`config.mk`:
```
export PLATFORM = asap7
export DESIGN_NAME = reg_piso_tx_flat
export DESIGN_NICKNAME = d
export VERILOG_FILES = /design/src/rtl/reg_piso_pkg.sv /design/src/rtl/reg_piso_tx_if.sv /design/src/rtl/reg_piso_cnt.sv /design/src/rtl/reg_piso_tx.sv /design/src/flat_wrapper.sv
export SDC_FILE = /design/constraint.sdc
export NUM_CORES = 1
export LEC_CHECK = 0
export BUFFER_PORTS_ARGS = -buffer_cell BUFx2_ASAP7_75t_R
export CORE_MARGIN = 2
export CORE_UTILIZATION = 35
export CORNER = TC
export CTS_CLUSTER_DIAMETER = 10
export CTS_CLUSTER_SIZE = 28
export DETAILED_ROUTE_END_ITERATION = 10
export PLACE_DENSITY = 0.71
export REMOVE_ABC_BUFFERS = 1
export SLEW_MARGIN = 20
export SYNTH_ARGS = -nofsm -noshare
export SYNTH_HDL_FRONTEND = slang
export SYNTH_SLANG_ARGS = --single-unit
```
`constraint.sdc`:
```
# times in ps, capacitances in fF
create_clock -name clk -period 220 [get_ports clk]
set_clock_uncertainty 20 [all_clocks]
set_input_delay 11 -clock clk [delete_from_list [all_inputs] [get_ports clk]]
set_output_delay 11 -clock clk [all_outputs]
set_load 1 [all_outputs]
```
`src/rtl/reg_piso_pkg.sv`:
```
// reg_piso_pkg: shared FSM encodings and counter sizing for reg_piso_tx.
// Option: REG_PISO_PARITY_EN enables the even-parity PAR state.
package reg_piso_pkg;

    localparam logic [1:0] ST_IDLE  = 2'd0;
    localparam logic [1:0] ST_SHIFT = 2'd1;
    localparam logic [1:0] ST_PAR   = 2'd2;

    // Bit-counter width: clog2(width), never below one bit.
    function automatic int cnt_w(input int width);
        return (width < 2) ? 1 : $clog2(width);
    endfunction

endpackage

```
`src/rtl/reg_piso_tx_if.sv`:
```
// reg_piso_tx_if: parallel load handshake and serial output bundle.
// Option: REG_PISO_PARITY_EN changes frame length only, not this bundle.
interface reg_piso_tx_if #(
    parameter int WIDTH = 4
);
    logic             pl_i;
    logic [WIDTH-1:0] din_i;
    logic             din_valid_i;
    logic             ready_o;
    logic             do_o;
    logic             do_valid_o;
    logic             do_last_o;
    logic             busy_o;

    modport master (
        output pl_i, din_i, din_valid_i,
        input  ready_o, do_o, do_valid_o, do_last_o, busy_o
    );

    modport slave (
        input  pl_i, din_i, din_valid_i,
        output ready_o, do_o, do_valid_o, do_last_o, busy_o
    );
endinterface

```
`src/rtl/reg_piso_cnt.sv`:
```
// reg_piso_cnt: enabled bit counter, terminal count at WIDTH-1.
// Option: REG_PISO_PARITY_EN does not affect this block.
module reg_piso_cnt
    import reg_piso_pkg::*;
#(
    parameter int WIDTH = 4,
    parameter int CW    = cnt_w(WIDTH)
) (
    input  logic          clk,
    input  logic          reset,
    input  logic          clr_i,
    input  logic          en_i,
    output logic [CW-1:0] cnt_o,
    output logic          tc_o
);

    logic [CW-1:0] cnt_q;
    logic [CW-1:0] cnt_d;

    // Clear wins over enable so a load restarts the count at zero.
    always_comb begin
        cnt_d = cnt_q;
        if (clr_i) begin
            cnt_d = '0;
        end else if (en_i) begin
            cnt_d = cnt_q + CW'(1);
        end
    end

    // Count register with synchronous reset.
    always_ff @(posedge clk) begin
        if (reset) begin
            cnt_q <= '0;
        end else begin
            cnt_q <= cnt_d;
        end
    end

    assign cnt_o = cnt_q;
    assign tc_o  = (cnt_q == CW'(WIDTH - 1));

endmodule

```
`src/rtl/reg_piso_tx.sv`:
```
// reg_piso_tx: parallel-in serial-out transmitter, MSB first.
// Option: REG_PISO_PARITY_EN appends an even-parity bit carrying do_last.
module reg_piso_tx
    import reg_piso_pkg::*;
#(
    parameter int WIDTH = 4
) (
    input  logic         clk,
    input  logic         reset,
    reg_piso_tx_if.slave bus
);

    localparam int CW = cnt_w(WIDTH);

    logic [1:0]       st_q, st_d;
    logic [WIDTH-1:0] sh_q, sh_d;
    logic             do_q, do_d;
    logic             dv_q, dv_d;
    logic             dl_q, dl_d;
    logic             busy_q, busy_d;
    logic             rdy_q, rdy_d;
    logic             cnt_clr;
    logic             cnt_en;
    logic [CW-1:0]    cnt;
    logic             tc;
`ifdef REG_PISO_PARITY_EN
    logic             par_q, par_d;
`endif

    reg_piso_cnt #(
        .WIDTH (WIDTH),
        .CW    (CW)
    ) u_cnt (
        .clk   (clk),
        .reset (reset),
        .clr_i (cnt_clr),
        .en_i  (cnt_en),
        .cnt_o (cnt),
        .tc_o  (tc)
    );

    // Next-state: pl low holds everything, otherwise load/shift/finish.
    always_comb begin
        st_d    = st_q;
        sh_d    = sh_q;
        do_d    = do_q;
        dv_d    = dv_q;
        dl_d    = dl_q;
        busy_d  = busy_q;
        rdy_d   = rdy_q;
        cnt_clr = 1'b0;
        cnt_en  = 1'b0;
`ifdef REG_PISO_PARITY_EN
        par_d   = par_q;
`endif
        if (bus.pl_i) begin
            unique case (st_q)
                ST_IDLE: begin
                    if (bus.din_valid_i) begin
                        sh_d    = bus.din_i;
                        do_d    = bus.din_i[WIDTH-1];
                        dv_d    = 1'b1;
                        dl_d    = 1'b0;
                        busy_d  = 1'b1;
                        rdy_d   = 1'b0;
                        cnt_clr = 1'b1;
                        st_d    = ST_SHIFT;
`ifdef REG_PISO_PARITY_EN
                        par_d   = ^bus.din_i;
`endif
                    end
                end
                ST_SHIFT: begin
                    if (!tc) begin
                        cnt_en = 1'b1;
                        sh_d   = sh_q << 1;
                        do_d   = sh_q[WIDTH-2];
`ifdef REG_PISO_PARITY_EN
                        dl_d   = 1'b0;
`else
                        dl_d   = (cnt == CW'(WIDTH - 2));
`endif
                    end else begin
`ifdef REG_PISO_PARITY_EN
                        do_d = par_q;
                        dl_d = 1'b1;
                        st_d = ST_PAR;
`else
                        do_d    = 1'b0;
                        dv_d    = 1'b0;
                        dl_d    = 1'b0;
                        busy_d  = 1'b0;
                        rdy_d   = 1'b1;
                        cnt_clr = 1'b1;
                        st_d    = ST_IDLE;
`endif
                    end
                end
`ifdef REG_PISO_PARITY_EN
                ST_PAR: begin
                    do_d    = 1'b0;
                    dv_d    = 1'b0;
                    dl_d    = 1'b0;
                    busy_d  = 1'b0;
                    rdy_d   = 1'b1;
                    cnt_clr = 1'b1;
                    st_d    = ST_IDLE;
                end
`endif
                default: begin
                    do_d    = 1'b0;
                    dv_d    = 1'b0;
                    dl_d    = 1'b0;
                    busy_d  = 1'b0;
                    rdy_d   = 1'b1;
                    cnt_clr = 1'b1;
                    st_d    = ST_IDLE;
                end
            endcase
        end
    end

    // State and output registers; reset aborts any frame in flight.
    always_ff @(posedge clk) begin
        if (reset) begin
            st_q   <= ST_IDLE;
            sh_q   <= '0;
            do_q   <= 1'b0;
            dv_q   <= 1'b0;
            dl_q   <= 1'b0;
            busy_q <= 1'b0;
            rdy_q  <= 1'b1;
        end else begin
            st_q   <= st_d;
            sh_q   <= sh_d;
            do_q   <= do_d;
            dv_q   <= dv_d;
            dl_q   <= dl_d;
            busy_q <= busy_d;
            rdy_q  <= rdy_d;
        end
    end

`ifdef REG_PISO_PARITY_EN
    // Parity of the loaded word, captured with the word itself.
    always_ff @(posedge clk) begin
        if (reset) begin
            par_q <= 1'b0;
        end else begin
            par_q <= par_d;
        end
    end
`endif

    assign bus.do_o       = do_q;
    assign bus.do_valid_o = dv_q;
    assign bus.do_last_o  = dl_q;
    assign bus.busy_o     = busy_q;
    assign bus.ready_o    = rdy_q;

endmodule
```
`src/flat_wrapper.sv`:
```
// flat-port wrapper written by rule: the top's interface ports become plain ports
module reg_piso_tx_flat import reg_piso_pkg::*;
#(
    parameter int WIDTH = 4
)
  (clk, reset, bus_pl_i, bus_din_i, bus_din_valid_i, bus_ready_o, bus_do_o, bus_do_valid_o, bus_do_last_o, bus_busy_o);
  reg_piso_tx_if #(.WIDTH(WIDTH)) bus_i ();
  input  logic clk;
  input  logic reset;
  input wire logic [$bits(bus_i.pl_i)-1:0] bus_pl_i;
  input wire logic [$bits(bus_i.din_i)-1:0] bus_din_i;
  input wire logic [$bits(bus_i.din_valid_i)-1:0] bus_din_valid_i;
  output wire logic [$bits(bus_i.ready_o)-1:0] bus_ready_o;
  output wire logic [$bits(bus_i.do_o)-1:0] bus_do_o;
  output wire logic [$bits(bus_i.do_valid_o)-1:0] bus_do_valid_o;
  output wire logic [$bits(bus_i.do_last_o)-1:0] bus_do_last_o;
  output wire logic [$bits(bus_i.busy_o)-1:0] bus_busy_o;
  assign bus_i.pl_i = bus_pl_i;
  assign bus_i.din_i = bus_din_i;
  assign bus_i.din_valid_i = bus_din_valid_i;
  assign bus_ready_o = bus_i.ready_o;
  assign bus_do_o = bus_i.do_o;
  assign bus_do_valid_o = bus_i.do_valid_o;
  assign bus_do_last_o = bus_i.do_last_o;
  assign bus_busy_o = bus_i.busy_o;
  reg_piso_tx #(.WIDTH(WIDTH)) u_core (.clk(clk), .reset(reset), .bus(bus_i));
endmodule
```
### Word-level counts from Yosys, hierarchy flattened

Index checks and enable logic that the tools add are counted.
W data, S select, Z words.

* output and inout port bits: 5
* word-level logic and storage cells: 44
* register bits after elaboration: 11
* input port bits: 8

* mux-type cells: 24
* reduce and logical (&&, ||, !) cells: 6
* equality and inequality tests: 6
* $add $sub $neg: 1

Operator list (count)
* $mux W1: 13
* $pmux W1 S2: 5
* $mux W3: 2
* $pmux W3 S2: 1
* $eq A2 B2 Y1 const B: 2
* $mux W2: 2
* $ne A2 B2 Y1 const B: 2
* $pmux W2 S2: 1
* $reduce_and A4 Y1: 1
* $reduce_and A3 Y1: 1
* $add A2 B1 Y2 const B: 1
* $eq A2 B1 Y1 const B: 1
* $logic_not A2 Y1: 1
* $ne A2 B1 Y1 const B: 1
* $reduce_and A2 Y1: 1
* $reduce_bool A2 Y1: 1
* $reduce_or A2 Y1: 1

### Logic depth before layout (Yosys ltp)

* depth after elaboration: 5
* depth in mapped cells: 4

### Cells and area by module

A second synthesis with hierarchy kept.

* cells, all modules: 60
* area total of the unflattened synthesis: 7.071 µm²

Modules (own cells, without submodules)
* reg_piso_tx: times used 1, area an instance 5.540 µm², cells each 47, seq. area each 2.041 µm²
* reg_piso_cnt: times used 1, area an instance 1.531 µm², cells each 13, seq. area each 0.583 µm²

### Worst setup path after synthesis

OpenSTA, ideal clock, no wires.

* kind: flip-flop to flip-flop
* from: register u_core.u_cnt.cnt_q[0] (netlist: u_core.u_cnt.cnt_o[0])
* to: register u_core.sh_q[1]
* library setup time: 21.6 ps
* required time: 178.4 ps
* path buffers: 0
* data arrival time: 188.7 ps
* cell stages (with the launch flop): 5
* path slack: -10.3 ps
* clock period less this slack: 230.3 ps
* cells stage by stage: DFFHQNx1 -> OR3x1 -> OA211x2 -> OA211x2 -> AOI211x1

* longest elaborated chain between the ends: 3

Ends and longest elaborated chain
* start, declared: RTL line reg_piso_cnt.sv:17 `logic [CW-1:0] cnt_q;`
* start signal, assigned: RTL line reg_piso_cnt.sv:35 `cnt_q <= cnt_d;`
* $eq A2 B2 Y1: RTL line reg_piso_cnt.sv:40 `assign tc_o = (cnt_q == CW'(WIDTH - 1));`
* $ne A2 B2 Y1 (no source line)
* $reduce_and A4 Y1 (no source line)
* end signal, assigned: RTL line reg_piso_tx.sv:127 `sh_q <= '0;`
* end signal, assigned: RTL line reg_piso_tx.sv:135 `sh_q <= sh_d;`
* end, declared: RTL line reg_piso_tx.sv:16 `logic [WIDTH-1:0] sh_q, sh_d;`

No other way between the ends.
A chain may end at the register's enable or synchronous reset.

### Worst setup path after layout

* from: register u_core.st_q[0]
* to: register u_core.sh_q[2]

* longest elaborated chain between the ends: 3
* elaborated cells between the ends (all ways): 7
* classes of those cells: eq/ne: 3; mux: 1; reduce/logical: 3

Ends and longest elaborated chain
* start, declared: RTL line reg_piso_tx.sv:15 `logic [1:0] st_q, st_d;`
* start signal, assigned: RTL line reg_piso_tx.sv:134 `st_q <= st_d;`
* $eq A2 B1 Y1 or $logic_not A2 Y1 (tied branches): RTL line reg_piso_tx.sv:57 `unique case (st_q)`
* $ne A2 B2 Y1 (no source line) or $reduce_bool A2 Y1 (tied branches)
* $reduce_and A4 Y1 (no source line)

Parallel ways exist; a longest one is shown, timed or not.

==> flow_metrics.env <==
export IMPL_critPathSlowestCell="DFFHQNx1"
export IMPL_die_area_um2=69.9
export IMPL_critical_path_required_ps=226
export IMPL_die_w_um=8.36
export IMPL_worstHoldPathCells=4
export IMPL_crit_buf_inv=2
export IMPL_avgSynthCellArea_um2=0.128
export IMPL_cts_sinks=9
export IMPL_grt_pass1_vias=543
export IMPL_htree_num_levels=1
export IMPL_grt_max_degree=10
export IMPL_r2r_end="u_core.sh_q[2]"
export IMPL_path_cells="BUFx3, INVx3, OA211x2, OA211x2, AOI211x1"
export IMPL_cts_tree="built"
export IMPL_syn_inst=52
export IMPL_wl_m2_um=51
export IMPL_fin_crit_sh_pct=97.4
export IMPL_clk_latency_ps=40
export IMPL_slowest_delay_ps=57
export IMPL_ys_ff_latch=9
export IMPL_final_antenna_net_count=0
export IMPL_numCtsBuffers=3
export IMPL_drv_slew=0
export IMPL_r2r_setup_slack_ps=6
export IMPL_drt_wirelength_per_cell_um=1.23
export IMPL_setup_viol=0
export IMPL_yosysUniqueCellTypes=21
export IMPL_routabilityCongestion=0.505
export IMPL_relSlewSlack_pct=84.1
export IMPL_seq_area_frac_synth_pct=39.4
export IMPL_pin_count=13
export IMPL_clk_pin_slew_ps=21
export IMPL_endpoint_kind="register"
export IMPL_critPathLaunchType="register"
export IMPL_cp_max_fo=5
export IMPL_drt_pass1_iterations=2
export IMPL_synth_area_um2=6.66
export IMPL_r2r_cells=5
export IMPL_die_height_um=8.36
export IMPL_drtIter0Drc=17
export IMPL_crit_family="compound AO/OA/AOI/OAI gates"
export IMPL_placed_area_um2=8.59
export IMPL_status="finished clean"
export IMPL_num_vias=548
export IMPL_grt_ovfl_total=0
export IMPL_routed_wl_um=138
export IMPL_r2r_start="u_core.st_q[0]"
export IMPL_holdCritPathClass="in -> reg"
export IMPL_maxCapViolCount=0
export IMPL_criticalPathCategory="reg -> reg"
export IMPL_core_area_um2=17.3
export IMPL_top_layer_used="M5"
export IMPL_power_density_nw_per_um2=13100
export IMPL_start_util_pct=38.6
export IMPL_peakVddDrop_v=0.00434
export IMPL_power_total_w=0.000130
export IMPL_grt_pass1_wl_um=233
export IMPL_hp_start="bus_din_i[0]"
export IMPL_hold_viol=0
export IMPL_drc=0
export IMPL_wl_m3_um=61
export IMPL_area_growth_syn_to_layout_pct=48.8
export IMPL_nets=91
export IMPL_worst_pin_slew_ps=50.9
export IMPL_vias_per_cell=4.89
export IMPL_fp_row_count=15
export IMPL_holdPathEnd="u_core.sh_q[0]"
export IMPL_io_buffers=12
export IMPL_max_freq_ghz=4.67
export IMPL_rsz0062_at_grt="no"
export IMPL_clockBufferDepth=2
export IMPL_min_period_ps=214
export IMPL_place_hpwl_um=106
export IMPL_yosys_warnings=1
export IMPL_drive_gt1_share_pct=52.4
export IMPL_p_leak_nw=8.45
export IMPL_antenna_cells=0
export IMPL_final_area_um2=9.91
export IMPL_wl_m4_um=20
export IMPL_path_common_cell="OA211x2"
export IMPL_worstPathArrival_ps=220
export IMPL_fin_hold_ws_ps=5.32
export IMPL_cts_root_buf="BUFx2"
export IMPL_track_usage_pct=2.68
power breakdown:
group | switching [W] | internal [W] | leakage [nW]
Sequential | 0.00000169 | 0.0000519 | 2.01
Clock | 0.0000183 | 0.0000329 | 0.512
Combinational | 0.0000116 | 0.0000139 | 5.93
Total | 0.0000316 | 0.0000987 | 8.45
registers in the layout, indices dropped and copies added (netlist names):
| register | count |
|---|---|
| u_core.bus.do_o | 1 |
| u_core.bus.do_last_o | 1 |
| u_core.sh_q | 3 |
| u_core.st_q | 1 |
| u_core.bus.ready_o | 1 |
| u_core.u_cnt.cnt_o | 2 |
final cells by class:
type	instances	area, µm²
clock buffers	4	0.423
fillers	108	7.36
inverters	7	0.335
multi-input cells	32	3.37
flip-flops and latches	9	2.62
well taps	30	0.875
repair buffers	30	2.29
worst register-to-register path, stage by stage, from the launching register on:
cell	delay, ps
DFFHQNx1	57
BUFx3	24
INVx3	11
OA211x2	35
OA211x2	38
AOI211x1	15
cells in the mapped netlist:
cell | n | share of area, %
AND2x2 | 1 | 1.3
AND3x1 | 1 | 1.3
AND4x1 | 1 | 1.5
AND4x2 | 1 | 1.8
AO21x1 | 7 | 9.2
AO32x1 | 1 | 1.8
AOI211x1 | 2 | 5.3
AOI21x1 | 1 | 1.8
AOI221x1 | 1 | 3.1
BUFx2 | 2 | 2.2
BUFx3 | 1 | 1.3
BUFx4f | 1 | 1.8
DFFHQNx1 | 9 | 39
INVx1 | 6 | 3.9
INVx2 | 1 | 0.88
NAND2x1 | 3 | 3.9
NOR2x1 | 4 | 5.3
OA211x2 | 4 | 7.0
OA21x2 | 2 | 3.1
OAI21x1 | 1 | 1.8
OR3x1 | 2 | 2.6
stage by stage:
stage | utilization [%] | instances | setup TNS, ps | worst slack, ps
final | 57.4 | 112 | 0 | 5.65
after global routing | 57.4 | 112 | 0 | 0.240
after CTS | 57.3 | 112 | 0 | 5.18
after detailed placement | 49.7 | 96 | -13.9 | -6.21
after global placement | 49.7 | 96 | -5.98 | -3.08
after floorplan | - | 48 | -131 | -38.1
repair_timing:
| action | in CTS | in global routing |
|---|---|---|
| setup endpoints to repair | 2 | 1 |
| hold buffers | 11 | 0 |
| hold endpoints to repair | 8 | 0 |
| gates resized for setup | 0 | 1 |
| cloned | 0 | 0 |
| pin swaps | 0 | 0 |
| setup buffers | 1 | 0 |
how the worst max path moves through the flow:
stage	depth (start not counted)	end	start
final	5	u_core.sh_q[2]	u_core.st_q[0]
after global routing	5	u_core.sh_q[2]	u_core.st_q[0]
after CTS	4	u_core.sh_q[2]	u_core.u_cnt.cnt_o[1]
after detailed placement	4	u_core.sh_q[1]	u_core.st_q[0]
after global placement	4	u_core.sh_q[2]	u_core.st_q[0]
after floorplan	4	u_core.sh_q[2]	u_core.st_q[0]
layer usage:
metal	vias to the layer above	GRT usage, %
M2	278	5.03
M4	6	2.80
M3	24	4.82
M6	0	0
M1	240	-
M7	-	0
M5	0	0.603
cell usage in the layout, fill, tap and decap left out, drive strengths merged:
cell | netlist | layout
NOR2 | 4 | 4
BUF | 4 | 34
AOI211 | 2 | 2
DFFHQN | 9 | 9
OR3 | 2 | 2
AND2 | 1 | 1
AO32 | 1 | 1
OA21 | 2 | 2
NAND2 | 3 | 3
OA211 | 4 | 4
AOI221 | 1 | 1
INV | 7 | 7
AND4 | 2 | 2
OAI21 | 1 | 1
AO21 | 7 | 7
AOI21 | 1 | 1
AND3 | 1 | 1
cell families (layout without fill, tap and decap cells):
| logic type | count (synthesis) | after routing | share of synthesized area (%) |
|---|---|---|---|
| buf+inv | 11 | 41 | 10.1 |
| simple gates | 13 | 13 | 17.7 |
| flops | 9 | 9 | 39.4 |
| compound gates | 19 | 19 | 32.8 |
Power figures use the tool's default switching activity.
